**src/rtl/led_pattern_pkg.sv**
```systemverilog
// -----------------------------------------------------------------------------
// led_pattern_pkg
// Shared types for the LED pattern generator: the runtime pattern mode, the
// bounce direction, and a parity helper used for the LFSR feedback bit.
// -----------------------------------------------------------------------------
package led_pattern_pkg;

    typedef enum logic [1:0] {
        MODE_ROR    = 2'd0,
        MODE_ROL    = 2'd1,
        MODE_BOUNCE = 2'd2,
        MODE_LFSR   = 2'd3
    } mode_t;

    typedef enum logic {
        DIR_UP   = 1'b0,
        DIR_DOWN = 1'b1
    } dir_t;

    // Even parity of the tapped bits; callers zero-extend narrower vectors
    // to 32 bits, which does not change the parity.
    function automatic logic lfsr_fb(input logic [31:0] value, input logic [31:0] taps);
        return ^(value & taps);
    endfunction

endpackage

```
**src/rtl/led_pattern_gen_tick_prescaler.sv**
```systemverilog
// -----------------------------------------------------------------------------
// tick_prescaler
// Free-running modulo-TICK_DIV counter producing the advance period.
//   clk     : system clock (rising edge)
//   reset_n : asynchronous active-low reset, counter returns to 0
//   hold    : freeze the counter at its current value
//   clear   : synchronous restart to 0 (wins over hold)
//   wrap    : combinational, high while the counter sits at TICK_DIV-1
// -----------------------------------------------------------------------------
module tick_prescaler #(
    parameter int TICK_DIV = 100_000_000
) (
    input  logic clk,
    input  logic reset_n,
    input  logic hold,
    input  logic clear,
    output logic wrap
);

    localparam int CNT_W = (TICK_DIV > 2) ? $clog2(TICK_DIV) : 1;
    localparam logic [CNT_W-1:0] CNT_MAX  = CNT_W'(TICK_DIV - 1);
    localparam logic [CNT_W-1:0] CNT_ZERO = CNT_W'(0);
    localparam logic [CNT_W-1:0] CNT_ONE  = CNT_W'(1);

    logic [CNT_W-1:0] r_cnt;
    logic [CNT_W-1:0] w_cnt_nxt;
    logic             w_wrap;

    assign w_wrap = (r_cnt == CNT_MAX);
    assign wrap   = w_wrap;

    // Next counter value: clear beats hold, hold keeps a wrap pending.
    always_comb begin
        w_cnt_nxt = r_cnt;
        if (clear) begin
            w_cnt_nxt = CNT_ZERO;
        end else if (hold) begin
            w_cnt_nxt = r_cnt;
        end else if (w_wrap) begin
            w_cnt_nxt = CNT_ZERO;
        end else begin
            w_cnt_nxt = r_cnt + CNT_ONE;
        end
    end

    // Counter register.
    always_ff @(posedge clk or negedge reset_n) begin
        if (!reset_n) begin
            r_cnt <= CNT_ZERO;
        end else begin
            r_cnt <= w_cnt_nxt;
        end
    end

endmodule

```
**src/rtl/led_pattern_gen.sv**
```systemverilog
// -----------------------------------------------------------------------------
// led_pattern_gen
// LED bank pattern generator. A prescaler produces one advance every TICK_DIV
// cycles; each advance steps the LED register in the selected mode
// (rotate right, rotate left, one-hot bounce, Fibonacci LFSR).
//   clk       : system clock (rising edge)
//   reset_n   : asynchronous active-low reset
//   mode      : requested mode, latched on mode_load
//   mode_load : one-cycle strobe, latch mode and restart the pattern
//   pause     : level, freezes prescaler and pattern
//   step      : one-cycle strobe, single advance while paused
//   led       : pattern register (WIDTH bits)
//   tick      : registered pulse, high the first cycle a new pattern shows
// -----------------------------------------------------------------------------
module led_pattern_gen
    import led_pattern_pkg::*;
#(
    parameter int               WIDTH    = 8,
    parameter int               TICK_DIV = 100_000_000,
    parameter logic [WIDTH-1:0] TAPS     = WIDTH'(8'hB8),
    parameter logic [WIDTH-1:0] SEED     = WIDTH'(1'b1)
) (
    input  logic             clk,
    input  logic             reset_n,
    input  logic [1:0]       mode,
    input  logic             mode_load,
    input  logic             pause,
    input  logic             step,
    output logic [WIDTH-1:0] led,
    output logic             tick
);

    localparam logic [WIDTH-1:0] LED_ONE  = WIDTH'(1'b1);
    localparam logic [WIDTH-1:0] LED_ZERO = WIDTH'(1'b0);

    mode_t            r_mode;
    dir_t             r_dir;
    logic [WIDTH-1:0] r_led;
    logic             r_tick;

    logic             w_wrap;
    logic             w_adv;
    logic             w_fb;
    mode_t            w_req_mode;
    logic [WIDTH-1:0] w_pat_led;
    dir_t             w_pat_dir;
    mode_t            w_mode_nxt;
    dir_t             w_dir_nxt;
    logic [WIDTH-1:0] w_led_nxt;
    logic             w_tick_nxt;

    tick_prescaler #(
        .TICK_DIV (TICK_DIV)
    ) u_prescaler (
        .clk     (clk),
        .reset_n (reset_n),
        .hold    (pause),
        .clear   (mode_load),
        .wrap    (w_wrap)
    );

    // A step only counts while paused; a free-running wrap only while not.
    assign w_adv      = (w_wrap & ~pause) | (step & pause);
    assign w_fb       = lfsr_fb(32'(r_led), 32'(TAPS));
    assign w_req_mode = mode_t'(mode);

    // Pattern next-state for one advance in the current mode.
    always_comb begin
        w_pat_led = r_led;
        w_pat_dir = r_dir;
        case (r_mode)
            MODE_ROR: begin
                w_pat_led = {r_led[0], r_led[WIDTH-1:1]};
            end
            MODE_ROL: begin
                w_pat_led = {r_led[WIDTH-2:0], r_led[WIDTH-1]};
            end
            MODE_BOUNCE: begin
                // Turn around at the end LED so the end is lit only once.
                if (r_dir == DIR_UP) begin
                    if (r_led[WIDTH-1]) begin
                        w_pat_led = r_led >> 1'b1;
                        w_pat_dir = DIR_DOWN;
                    end else begin
                        w_pat_led = r_led << 1'b1;
                    end
                end else begin
                    if (r_led[0]) begin
                        w_pat_led = r_led << 1'b1;
                        w_pat_dir = DIR_UP;
                    end else begin
                        w_pat_led = r_led >> 1'b1;
                    end
                end
            end
            MODE_LFSR: begin
                // All-zero is the LFSR lock-up state; reseed out of it.
                if (r_led == LED_ZERO) begin
                    w_pat_led = SEED;
                end else begin
                    w_pat_led = {r_led[WIDTH-2:0], w_fb};
                end
            end
            default: begin
                w_pat_led = r_led;
            end
        endcase
    end

    // Register next-state: mode_load beats advance beats hold.
    always_comb begin
        w_mode_nxt = r_mode;
        w_dir_nxt  = r_dir;
        w_led_nxt  = r_led;
        w_tick_nxt = 1'b0;
        if (mode_load) begin
            w_mode_nxt = w_req_mode;
            w_dir_nxt  = DIR_UP;
            w_led_nxt  = (w_req_mode == MODE_LFSR) ? SEED : LED_ONE;
            w_tick_nxt = 1'b0;
        end else if (w_adv) begin
            w_led_nxt  = w_pat_led;
            w_dir_nxt  = w_pat_dir;
            w_tick_nxt = 1'b1;
        end else begin
            w_tick_nxt = 1'b0;
        end
    end

    // State registers.
    always_ff @(posedge clk or negedge reset_n) begin
        if (!reset_n) begin
            r_mode <= MODE_ROR;
            r_dir  <= DIR_UP;
            r_led  <= LED_ONE;
            r_tick <= 1'b0;
        end else begin
            r_mode <= w_mode_nxt;
            r_dir  <= w_dir_nxt;
            r_led  <= w_led_nxt;
            r_tick <= w_tick_nxt;
        end
    end

    assign led  = r_led;
    assign tick = r_tick;

endmodule

```
**config.mk**
```make
export PLATFORM = ihp-sg13g2
export DESIGN_NAME = led_pattern_gen
export DESIGN_NICKNAME = d
export VERILOG_FILES = /design/src/rtl/led_pattern_pkg.sv /design/src/rtl/led_pattern_gen_tick_prescaler.sv /design/src/rtl/led_pattern_gen.sv
export SDC_FILE = /design/constraint.sdc
export NUM_CORES = 1
export LEC_CHECK = 0
export BUFFER_PORTS_ARGS = -buffer_cell sg13g2_buf_4
export CAP_MARGIN = 15
export CELL_PAD_IN_SITES_DETAIL_PLACEMENT = 0
export CELL_PAD_IN_SITES_GLOBAL_PLACEMENT = 2
export CORE_ASPECT_RATIO = 0.8
export CORE_MARGIN = 20
export CORE_UTILIZATION = 43
export CTS_CLUSTER_DIAMETER = 60
export DETAILED_ROUTE_END_ITERATION = 10
export GPL_TIMING_DRIVEN = 0
export PLACE_DENSITY_LB_ADDON = 0.25
export SYNTH_ARGS = -nofsm -noshare
export SYNTH_HDL_FRONTEND = slang
export SYNTH_SLANG_ARGS = --single-unit
```
**constraint.sdc**
```tcl
create_clock -name clk -period 2.95 [get_ports clk]
set_input_delay 0.295 -clock clk [delete_from_list [all_inputs] [get_ports clk]]
set_output_delay 0.295 -clock clk [all_outputs]
set_load 0.01 [all_outputs]
```
==> results.txt, run 1 <==
----------------------------------------------------
[Final layout]
  Area of the multi-input gates ... 0.001963 sq mm
  Register area ... between 0.0015 and 0.002 sq mm
  Filler cell count in the final layout ... approximately 550
  Share of final-layout standard cells stronger than drive strength 1 ... a little under a tenth
  Relative area change from synthesis to final layout ... 10.63%
  Antenna diodes ... 0
  Net count of the finished layout ... 308

[STA]
  Pins over their fanout limit ... 0
  Least-Margin Pin Slew ... approximately 350 ps
  Setup repair after global routing missed its margin ... false
  Final-layout setup total negative slack ... 0 ps
  Setup clock skew after layout ... 9.800 ps
  Final Hold Fails ... 0
  Slew Limit Fails ... 0
  Final Critical Period ... about 1700 ps
  Headroom to the max-slew limit ... 85.86%
  Highest achievable clock rate ... 0.5897 GHz
  Final Setup Violations ... 0
  Portion of the clock cycle consumed by the worst path in the final layout ... 57.49%

[Setup path]
  Maximum fanout count along the critical path ... 8
  Data arrival time of the critical path ... 1810 ps
  Terminus of the critical flop-to-flop path ... u_prescaler.r_cnt[17]$_DFFE_PN0P_
  Critical path type ... flip-flop to flip-flop
  Data required time of the worst path ... 3060 ps
  Slack of the worst reg-to-reg path ... around 1300 ps
  R2r worst-path depth ... 7
  Worst flop-to-flop path startpoint ... u_prescaler.r_cnt[1]$_DFFE_PN0P_
  Crit path launch type ... flip-flop
  Setup crit end kind ... flip-flop

[Yosys]
  Number of instances in the synthesized netlist ... 262
  Post-synth top area share ... 46.84%
  Library cell with the largest summed area after synthesis ... dfrbpq_1
  Largest cells by area after synthesis ... dfrbpq_1, nand4_1, nor2_1
  Netlist Area Pre-Place ... between 0.004 and 0.005 sq mm
  Portion of the post-synthesis area used by sequential elements ... between 40% and 50%
  Syn_nets ... 269
  Number of distinct library cells after synthesis ... 30
  Yosys warning count ... 1
  FF+latch count, synth ... 39
  Average footprint of a synthesized cell ... 15.57 sq um

[Floorplanning]
  Die Area ... 0.01893 sq mm
  Vertical extent of the die ... ~130 um
  Count of standard-cell rows ... 22
  Die span in x ... 148.9 um
  Area of the core region ... between 0.009 and 0.01 sq mm
  Initial Util ... a little under half
  Ports ... 16
  # Taps ... 0

[Pwr]
  Power Density ... 228.6 mW/mm^2
  Total chip power ... 1031 uW
  Static leakage power ... 0.2932 uW
  Maximum VDD drop ... 1819 uV

[Placed design]
  Count of input and output buffers ... 13
  Routability congestion estimate from global placement ... ~0.46
  Post-DP HPWL ... 5.565 mm

[Routing]
  Total length of routed Metal3 wires ... 3.682 mm
  Metal4 routed WL ... 148 um
  Initial drt markers ... 80
  # DRC ... 0
  Routed vias ... 1977
  Antenna-violating nets left ... 0
  Mean number of vias per cell ... 6.590
  Number of detailed-routing iterations run before antenna repair ... 6
  Routed length per instance ... around 25 um
  Wirelength, routed ... 7.545 mm
  Metal2 layer wirelength in the final routing ... 3.704 mm

[GRT]
  Layer carrying the most global-route usage ... Metal2
  Via count of the first global-routing pass ... 2110
  Global-route track usage on Metal3 ... 10.44%
  Metal4 demand-to-capacity share in global routing ... 0%
  Total congestion overflow after global routing ... 0
  Maximum number of pins on one net before global-route repair ... 9
  Initial antenna violation count ... 0
  All-layer global routing usage ... under 10%
  First-pass GRT wire length ... 12.54 mm
  Metal2 track demand over resource in global routing ... 13.60%

[Clock tree]
  Reg clk slew, reported paths ... 50 ps
  Resize count post-CTS ... 0
  TritonCTS clock tree ... built
  Post-CTS setup-driven buffer insertion count ... 0
  CTS Hold Bufs ... 0
  Largest buffer count on any clock path ... 2
  Clock Sinks ... 39
  Latest clock arrival within the worst-skew pair ... around 240 ps
  Master cell of the clock root buffer ... buf_4
  Number of buffers created by CTS ... 9
  Htree depth ... 3

[Min path]
  Hold/Removal Path Class ... primary input to flip-flop
  Hold Startpoint ... mode[1]
  Number of instances on the worst hold path ... 3
  Hold Crit Endpoint ... r_mode[1]$_DFFE_PN0P_

[Job]
  Maxcap violations ... 0

[Status]
  Run status ... finished, final reports clean

----------------------------------------------------
-- how the worst max path moves through the flow --
| stage | start | end | slack, ps | cells past startpoint |
|---|---|---|---|---|
| detailed placement | u_prescaler.r_cnt[4]$_DFFE_PN0P_ | u_prescaler.r_cnt[17]$_DFFE_PN0P_ | 1260 | 7 |
| CTS | u_prescaler.r_cnt[1]$_DFFE_PN0P_ | u_prescaler.r_cnt[17]$_DFFE_PN0P_ | 1260 | 7 |
| global placement | u_prescaler.r_cnt[6]$_DFFE_PN0P_ | u_prescaler.r_cnt[17]$_DFFE_PN0P_ | 1470 | 6 |
| global route | u_prescaler.r_cnt[1]$_DFFE_PN0P_ | u_prescaler.r_cnt[17]$_DFFE_PN0P_ | 1100 | 7 |
| floorplan | u_prescaler.r_cnt[1]$_DFFE_PN0P_ | u_prescaler.r_cnt[17]$_DFFE_PN0P_ | 1720 | 6 |
| finish | u_prescaler.r_cnt[1]$_DFFE_PN0P_ | u_prescaler.r_cnt[17]$_DFFE_PN0P_ | 1250 | 7 |
-- layer usage --
metal | part of all wire, % | up-vias
Metal4 | 2.0 | 6
Metal2 | 49 | 905
Metal5 | 0.12 | -
Metal1 | - | 1025
Metal3 | 49 | 41
-- per-stage QoR --
stage | hold slack, ps | cells | util (%) | setup WS [ps] | area (sq um)
floorplan | 287.2 | 262 | - | 1719 | 4079
global placement | 306.4 | 275 | 47.30 | 1468 | 4267
detailed placement | 311.1 | 290 | 48.51 | 1255 | 4376
CTS | 219.6 | 300 | 50.02 | 1257 | 4512
global route | 215.5 | 300 | 50.02 | 1101 | 4512
finish | 230.2 | 300 | 50.02 | 1254 | 4512
-- power breakdown --
| group | internal (uW) | total, uW | switching (uW) |
|---|---|---|---|
| registers | 726 | 733 | 6.36 |
| clock network | 113 | 235 | 122 |
| logic | 24.3 | 63.9 | 39.5 |
| total | 863 | 1030 | 168 |
-- synthesized netlist by cell type (all sizes together) --
master	count
mux2	5
nor3	8
nand3b	2
buf	12
nand3	19
nor2	30
a21oi	9
or2	2
nor4	7
xnor2	9
and4	5
or3	3
and2	11
nand2b	4
o21ai	20
inv	18
a21o	1
a221oi	1
and3	3
nor2b	5
nand4	21
xor2	10
dfrbpq	39
nand2	14
a22oi	4
-- registers in the layout, summed over array words and instances, names as in the netlist --
name	flops
tick	1
r_mode	2
led	8
r_dir	1
u_prescaler.r_cnt	27
-- layout by cell type (no fill, tap or decap), types with 9 or more instances in the layout --
| cell type | instances |
|---|---|
| dfrbpq_1 | 39 |
| and2_1 | 11 |
| nand3_1 | 19 |
| buf_4 | 22 |
| xnor2_1 | 9 |
| nand4_1 | 21 |
| inv_1 | 19 |
| nand2_1 | 14 |
| a21oi_1 | 9 |
| xor2_1 | 10 |
| nor2_1 | 30 |
| buf_1 | 24 |
| o21ai_1 | 20 |
-- cell families (layout without fill, tap and decap cells) --
group | count (synthesis) | in the layout | synth area share [%]
xor+xnor | 19 | 19 | 6.762
simple gates | 134 | 134 | 30.96
flops | 39 | 39 | 46.84
compound gates | 35 | 35 | 8.182
mux | 5 | 5 | 2.224
buf+inv | 30 | 68 | 5.027
-- final cells by class --
type | instances | share of cell area [%]
Clock buffer | 9 | 2.895
Multi-Input combinational cell | 193 | 43.51
Clock inverter | 1 | 0.1206
Inverter | 18 | 2.171
Buffer | 12 | 2.372
Timing Repair Buffer | 28 | 6.594
Sequential cell | 39 | 42.34
-- critical path, stage by stage (launching register included) --
cell and delay (ps):
dfrbpq_1 220, nand4_1 310, nor4_2 300, buf_8 140
buf_1 170, nand4_1 190, or3_1 170, a21oi_1 70
No activity file was read; power rests on OpenSTA's default activity.
==> inputs of run 2 (changes only) <==
--- a/config.mk
+++ b/config.mk
@@ -11,7 +11,7 @@
 export CELL_PAD_IN_SITES_GLOBAL_PLACEMENT = 2
 export CORE_ASPECT_RATIO = 0.8
 export CORE_MARGIN = 20
-export CORE_UTILIZATION = 43
+export CORE_UTILIZATION = 40
 export CTS_CLUSTER_DIAMETER = 60
 export DETAILED_ROUTE_END_ITERATION = 10
 export GPL_TIMING_DRIVEN = 0
==> constraint.sdc (replaced) <==
create_clock -name clk -period 1.65 [get_ports clk]
set_input_delay 0.165 -clock clk [delete_from_list [all_inputs] [get_ports clk]]
set_output_delay 0.165 -clock clk [all_outputs]
set_load 0.01 [all_outputs]
==> results.txt, run 2 (synthesized netlist as in run 1, its figures left out) <==
----------------------------------------------------
[Status]
  Run status ... finished, final reports clean

[Floorplanning]
  Vertical extent of the die ... 130.3 um
  Area of the core region ... 0.009765 sq mm
  Die span in x ... between 150 and 200 um
  Initial Util ... a little over two fifths
  Count of standard-cell rows ... 23
  Die Area ... 0.01993 sq mm
  Ports ... 16
  # Taps ... 0

[Routing]
  Initial drt markers ... 118
  Metal4 routed WL ... 76 um
  Number of detailed-routing iterations run before antenna repair ... 4
  Routed vias ... 1957
  Total length of routed Metal3 wires ... 3.746 mm
  Wirelength, routed ... 7.811 mm
  Metal2 layer wirelength in the final routing ... 3.967 mm
  # DRC ... 0
  Mean number of vias per cell ... 6.416
  Antenna-violating nets left ... 0
  Routed length per instance ... around 26 um

[Final layout]
  Relative area change from synthesis to final layout ... 12.19%
  Top reg by flops ... u_prescaler.r_cnt
  Antenna diodes ... 0
  Final non-filler cell area ... 0.004576 sq mm
  Commonest non-fill, non-tap cell in the layout ... dfrbpq_1
  Max reg flops ... 27
  Commonest cells after routing, fill and taps aside ... dfrbpq_1, nor2_1, buf_1, buf_4, nand4_1
  Share of final-layout standard cells stronger than drive strength 1 ... 10.49%
  Share of the core filled with cells ... 46.86%
  Net count of the finished layout ... 313

[GRT]
  Maximum number of pins on one net before global-route repair ... 9
  Total congestion overflow after global routing ... 0
  First-pass GRT wire length ... 12.68 mm
  Initial antenna violation count ... 0
  All-layer global routing usage ... 5.567%
  Via count of the first global-routing pass ... 2059

[Placed design]
  Count of input and output buffers ... 13
  Post-DP HPWL ... 5.772 mm
  Placed inst area ... between 0.004 and 0.005 sq mm
  Routability congestion estimate from global placement ... 0.4663

[Setup path]
  Setup crit end kind ... flip-flop
  Worst flop-to-flop path startpoint ... u_prescaler.r_cnt[0]$_DFFE_PN0P_
  Slack of the worst reg-to-reg path ... 160 ps
  Critical path type ... flip-flop to flip-flop
  Crit path launch type ... flip-flop
  Data required time of the worst path ... 1760 ps
  Terminus of the critical flop-to-flop path ... u_prescaler.r_cnt[17]$_DFFE_PN0P_
  Data arrival time of the critical path ... 1600 ps
  Maximum fanout count along the critical path ... 8
  R2r worst-path depth ... 8

[Pwr]
  Internal power summed over all cells ... 1544 uW
  Switching power ... 307.2 uW
  Clk network pwr share ... 23.1%
  Switch share ... 16.59%
  Maximum VDD drop ... 3148 uV
  Combinational group share of total power ... 6.1%
  Static leakage power ... approximately 0.34 uW
  Power Density ... 404.5 mW/mm^2
  Portion of total power attributed to sequential cells ... 70.8%

[STA]
  Final-layout setup total negative slack ... 0 ps
  Final Critical Period ... 1487 ps
  Setup clock skew after layout ... roughly 8.7 ps
  Least-Margin Pin Slew ... 341.3 ps
  Slew Limit Fails ... 0
  Headroom to the max-slew limit ... 86.39%
  Final Setup Violations ... 0
  Setup repair after global routing missed its margin ... false
  Pins over their fanout limit ... 0
  Highest achievable clock rate ... ~0.67 GHz
  Portion of the clock cycle consumed by the worst path in the final layout ... 90.14%
  Final Hold Fails ... 0

[Clock tree]
  CTS Hold Bufs ... 0
  TritonCTS clock tree ... built
  Number of buffers created by CTS ... 9
  Htree depth ... 3
  Latest clock arrival within the worst-skew pair ... 230 ps
  Master cell of the clock root buffer ... buf_4
  Largest buffer count on any clock path ... 2
  Reg clk slew, reported paths ... around 50 ps
  Clock Sinks ... 39

[Min path]
  Hold Startpoint ... mode[0]
  Number of instances on the worst hold path ... 3
  Hold Crit Endpoint ... r_mode[0]$_DFFE_PN0P_
  Hold/Removal Path Class ... primary input to flip-flop

[Job]
  Maxcap violations ... 0

----------------------------------------------------
run 2: final cells by class:
type / instances / area, sq um
Multi-Input combinational cell: 193 / 1974
Inverter: 18 / 97.98
Buffer: 12 / 107.1
Sequential cell: 39 / 1911
Fill cell: 607 / 5189
Timing Repair Buffer: 33 / 350.2
Clock inverter: 1 / 5.443
Clock buffer: 9 / 130.6
run 2: timing repair:
action,in CTS,in global routing
resized for setup,0,2
setup buffers,4,1
pin swaps,2,2
setup endpoints to repair,2,10
run 2: worst max-delay path by stage:
| stage | cells past startpoint | startpoint | to |
|---|---|---|---|
| floorplan | 6 | u_prescaler.r_cnt[1]$_DFFE_PN0P_ | u_prescaler.r_cnt[17]$_DFFE_PN0P_ |
| global placement | 6 | u_prescaler.r_cnt[5]$_DFFE_PN0P_ | u_prescaler.r_cnt[17]$_DFFE_PN0P_ |
| detailed placement | 7 | u_prescaler.r_cnt[5]$_DFFE_PN0P_ | u_prescaler.r_cnt[17]$_DFFE_PN0P_ |
| CTS | 8 | u_prescaler.r_cnt[4]$_DFFE_PN0P_ | u_prescaler.r_cnt[17]$_DFFE_PN0P_ |
| global route | 8 | u_prescaler.r_cnt[4]$_DFFE_PN0P_ | u_prescaler.r_cnt[16]$_DFFE_PN0P_ |
| finish | 8 | u_prescaler.r_cnt[0]$_DFFE_PN0P_ | u_prescaler.r_cnt[17]$_DFFE_PN0P_ |
run 2: metal layers:
metal | GRT usage [%] | share of wire, % | vias up
Metal1 | - | - | 1035
Metal4 | 0 | 0.97 | 2
Metal5 | 0 | 0.26 | -
Metal2 | 12.95 | 51 | 904
Metal3 | 9.674 | 48 | 16
run 2: worst max-delay path, stage by stage (launching register included):
cell      delay [ps]
dfrbpq_1         230
nand4_1          140
buf_4            120
nor4_2           220
buf_8            130
buf_2            110
nand4_1          170
or3_1            170
a21oi_1           70
run 2: stage by stage:
stage | std cells | power, uW | hold slack (ps) | setup WS, ps
2_1_floorplan | 262 | 1387 | 262.0 | 419.2
3_3_place_gp | 275 | 1434 | 309.8 | 180.3
3_5_place_dp | 290 | 1441 | 310.2 | -35.47
4_1_cts | 304 | 1866 | 85.69 | 84.24
5_1_grt | 305 | 1914 | 73.81 | 14.18
6_report | 305 | 1851 | 93.89 | 162.7
run 2: power by group through the flow:
stage | clock, uW | sequential (uW) | combinational (uW)
after floorplan | 0 | 1320 | 62.9
after global placement | 0 | 1330 | 108
after detailed placement | 0 | 1330 | 115
after CTS | 442 | 1310 | 115
after global routing | 479 | 1310 | 125
final | 427 | 1310 | 113
==> inputs of run 3 (changes only) <==
--- a/config.mk
+++ b/config.mk
@@ -5,15 +5,15 @@
 export SDC_FILE = /design/constraint.sdc
 export NUM_CORES = 1
 export LEC_CHECK = 0
-export BUFFER_PORTS_ARGS = -buffer_cell sg13g2_buf_4
 export CAP_MARGIN = 15
 export CELL_PAD_IN_SITES_DETAIL_PLACEMENT = 0
 export CELL_PAD_IN_SITES_GLOBAL_PLACEMENT = 2
-export CORE_ASPECT_RATIO = 0.8
+export CORE_ASPECT_RATIO = 0.7
 export CORE_MARGIN = 20
-export CORE_UTILIZATION = 40
+export CORE_UTILIZATION = 42
 export CTS_CLUSTER_DIAMETER = 60
 export DETAILED_ROUTE_END_ITERATION = 10
+export DONT_BUFFER_PORTS = 1
 export GPL_TIMING_DRIVEN = 0
 export PLACE_DENSITY_LB_ADDON = 0.25
 export SYNTH_ARGS = -nofsm -noshare
==> results.txt, run 3 (synthesized netlist as in run 1, its figures left out) <==
----------------------------------------------------
[Status]
  Run status ... finished, final reports clean

[Setup path]
  Critical Path Most Common Cell ... nand4_1
  Crit path from ... u_prescaler.r_cnt[4]$_DFFE_PN0P_
  Critical path's top delay family ... simple AND/OR/NAND/NOR gates
  Data arrival time of the critical path ... 1640 ps
  Terminus of the critical flop-to-flop path ... u_prescaler.r_cnt[17]$_DFFE_PN0P_
  Maximum fanout count along the critical path ... 8
  R2r worst-path depth ... 8
  CP cell instances ... nand4_1, buf_4, nor4_2, buf_8, buf_1, nand4_1, or3_1, a21oi_1
  Number of gates on the worst path with buffers counted ... 8
  Critical path type ... flip-flop to flip-flop
  Setup crit end kind ... flip-flop
  Crit path buf inv count ... 3
  Crit path to ... u_prescaler.r_cnt[17]$_DFFE_PN0P_
  Worst flop-to-flop path startpoint ... u_prescaler.r_cnt[4]$_DFFE_PN0P_
  Slack of the worst reg-to-reg path ... roughly 120 ps
  Critical-path cell with the highest stage delay ... dfrbpq_1
  Crit path launch type ... flip-flop
  Data required time of the worst path ... 1760 ps
  Delay of the slowest critical-path stage ... 230 ps

[Routing]
  Routed vias ... between 1500 and 2000
  Uppermost layer routed ... Metal4
  Initial drt markers ... 74
  Metal4 routed WL ... 54 um
  Wirelength, routed ... 7.364 mm
  Antenna-violating nets left ... 0
  Metal2 layer wirelength in the final routing ... between 3 and 4 mm
  Mean number of vias per cell ... 6.687
  # DRC ... 0
  Total length of routed Metal3 wires ... 3.807 mm
  Routed length per instance ... between 20 and 30 um
  Number of detailed-routing iterations run before antenna repair ... 4

[Final layout]
  Relative area change from synthesis to final layout ... 6.094%
  Antenna diodes ... 0
  Final Non-Filler Cells ... 284
  Area of the multi-input gates ... 0.001974 sq mm
  Commonest cells after routing, fill and taps aside ... dfrbpq_1, nor2_1, nand4_1, o21ai_1
  Commonest non-fill, non-tap cell in the layout ... dfrbpq_1
  Filler cell count in the final layout ... 555
  Net count of the finished layout ... 292
  Top reg by flops ... u_prescaler.r_cnt
  Register area ... between 0.0015 and 0.002 sq mm
  Share of final-layout standard cells stronger than drive strength 1 ... about 6.3%
  Max reg flops ... 27

[STA]
  Final Hold Fails ... 0
  Pins over their fanout limit ... 0
  Least-Margin Pin Slew ... 347.7 ps
  Final-layout setup total negative slack ... 0 ps
  Final Critical Period ... 1534 ps
  Slew Limit Fails ... 0
  Headroom to the max-slew limit ... approximately 86%
  Setup repair after global routing missed its margin ... true
  Setup clock skew after layout ... 4.618 ps
  Final Setup Violations ... 0
  Highest achievable clock rate ... roughly 0.65 GHz
  Portion of the clock cycle consumed by the worst path in the final layout ... about 93%

[GRT]
  First-pass GRT wire length ... 11.94 mm
  All-layer global routing usage ... 5.489%
  Initial antenna violation count ... 0
  Total congestion overflow after global routing ... 0
  Via count of the first global-routing pass ... between 1500 and 2000
  Maximum number of pins on one net before global-route repair ... 40

[Pwr]
  Switching power ... 286.0 uW
  Internal power summed over all cells ... 1533 uW
  Power Density ... 420.3 mW/mm^2
  Static leakage power ... 0.3286 uW
  Maximum VDD drop ... approximately 2900 uV
  Combinational group share of total power ... roughly 4.7%
  Portion of total power attributed to sequential cells ... 72.2%
  Switch share ... 15.72%
  Clk network pwr share ... 23.1%
  Total chip power ... 1819 uW

[Placed design]
  Count of input and output buffers ... 0
  Placed cells ... approximately 270
  Routability congestion estimate from global placement ... 0.4562
  Post-DP HPWL ... 5.314 mm

[Clock tree]
  Htree depth ... 3
  Number of buffers created by CTS ... 9
  TritonCTS clock tree ... built
  Master cell of the clock root buffer ... buf_4
  CTS Hold Bufs ... 0
  Clock Sinks ... 39
  Largest buffer count on any clock path ... 2
  Latest clock arrival within the worst-skew pair ... 230 ps
  Reg clk slew, reported paths ... 40 ps

[Floorplanning]
  # Taps ... 0
  Ports ... 16
  Die span in x ... 157.8 um
  Vertical extent of the die ... around 120 um
  Count of standard-cell rows ... 21
  Initial Util ... 43.69%
  Area of the core region ... between 0.009 and 0.01 sq mm
  Die Area ... 0.01932 sq mm

[Job]
  Maxcap violations ... 0

[Min path]
  Hold/Removal Path Class ... primary input to async pin

----------------------------------------------------
run 3: layout make-up:
| class | instances | area share (%) |
|---|---|---|
| multi-input combinational | 193 | 45.62 |
| clock inverter | 1 | 0.1258 |
| sequential | 39 | 44.15 |
| clock buffer | 9 | 3.019 |
| inverter | 18 | 2.264 |
| timing repair buffer | 12 | 2.348 |
| buffer | 12 | 2.474 |
run 3: timing repair:
item / 4_1_cts / 5_1_grt
gates cloned: 0 / 0
endpoints found under the hold margin: 0 / 0
pin swaps: 1 / 1
setup buffers: 2 / 1
endpoints found under the setup margin: 18 / 13
resized for setup: 0 / 1
run 3: metrics by stage:
step           setup slack [ps]  hold slack (ps)  instance area (sq um)  util (%)
2_1_floorplan             419.2            262.0                   4079         -
3_3_place_gp              77.51            269.7                   4079     43.69
3_5_place_dp             -86.38            268.2                   4144     44.39
4_1_cts                   34.12            26.32                   4302     46.08
5_1_grt                  -13.76            17.48                   4327     46.36
6_report                  115.6            35.00                   4327     46.36
run 3: how the worst min path moves through the flow:
stage	startpoint	to	slack, ps	depth (start not counted)
2_1_floorplan	reset_n	led[0]$_DFFE_PN1P_	260	0
3_5_place_dp	mode[0]	r_mode[0]$_DFFE_PN0P_	270	2
3_3_place_gp	mode[0]	r_mode[0]$_DFFE_PN0P_	270	2
6_report	reset_n	u_prescaler.r_cnt[4]$_DFFE_PN0P_	30	0
5_1_grt	reset_n	u_prescaler.r_cnt[4]$_DFFE_PN0P_	20	0
4_1_cts	reset_n	u_prescaler.r_cnt[4]$_DFFE_PN0P_	30	0
run 3: power by group through the flow:
stage	clock network, uW	registers (uW)	logic [uW]
after floorplan	0	1320	62.9
after global placement	0	1330	81.6
after detailed placement	0	1330	84.6
after CTS	429	1310	85.3
after global routing	461	1310	95.9
final	420	1310	85.7
run 3: routing by layer:
| metal | global-route usage (%) | vias up |
|---|---|---|
| Metal5 | 0 | - |
| Metal4 | 0 | 0 |
| Metal3 | 10.57 | 14 |
| Metal2 | 11.40 | 884 |
| Metal1 | - | 1001 |
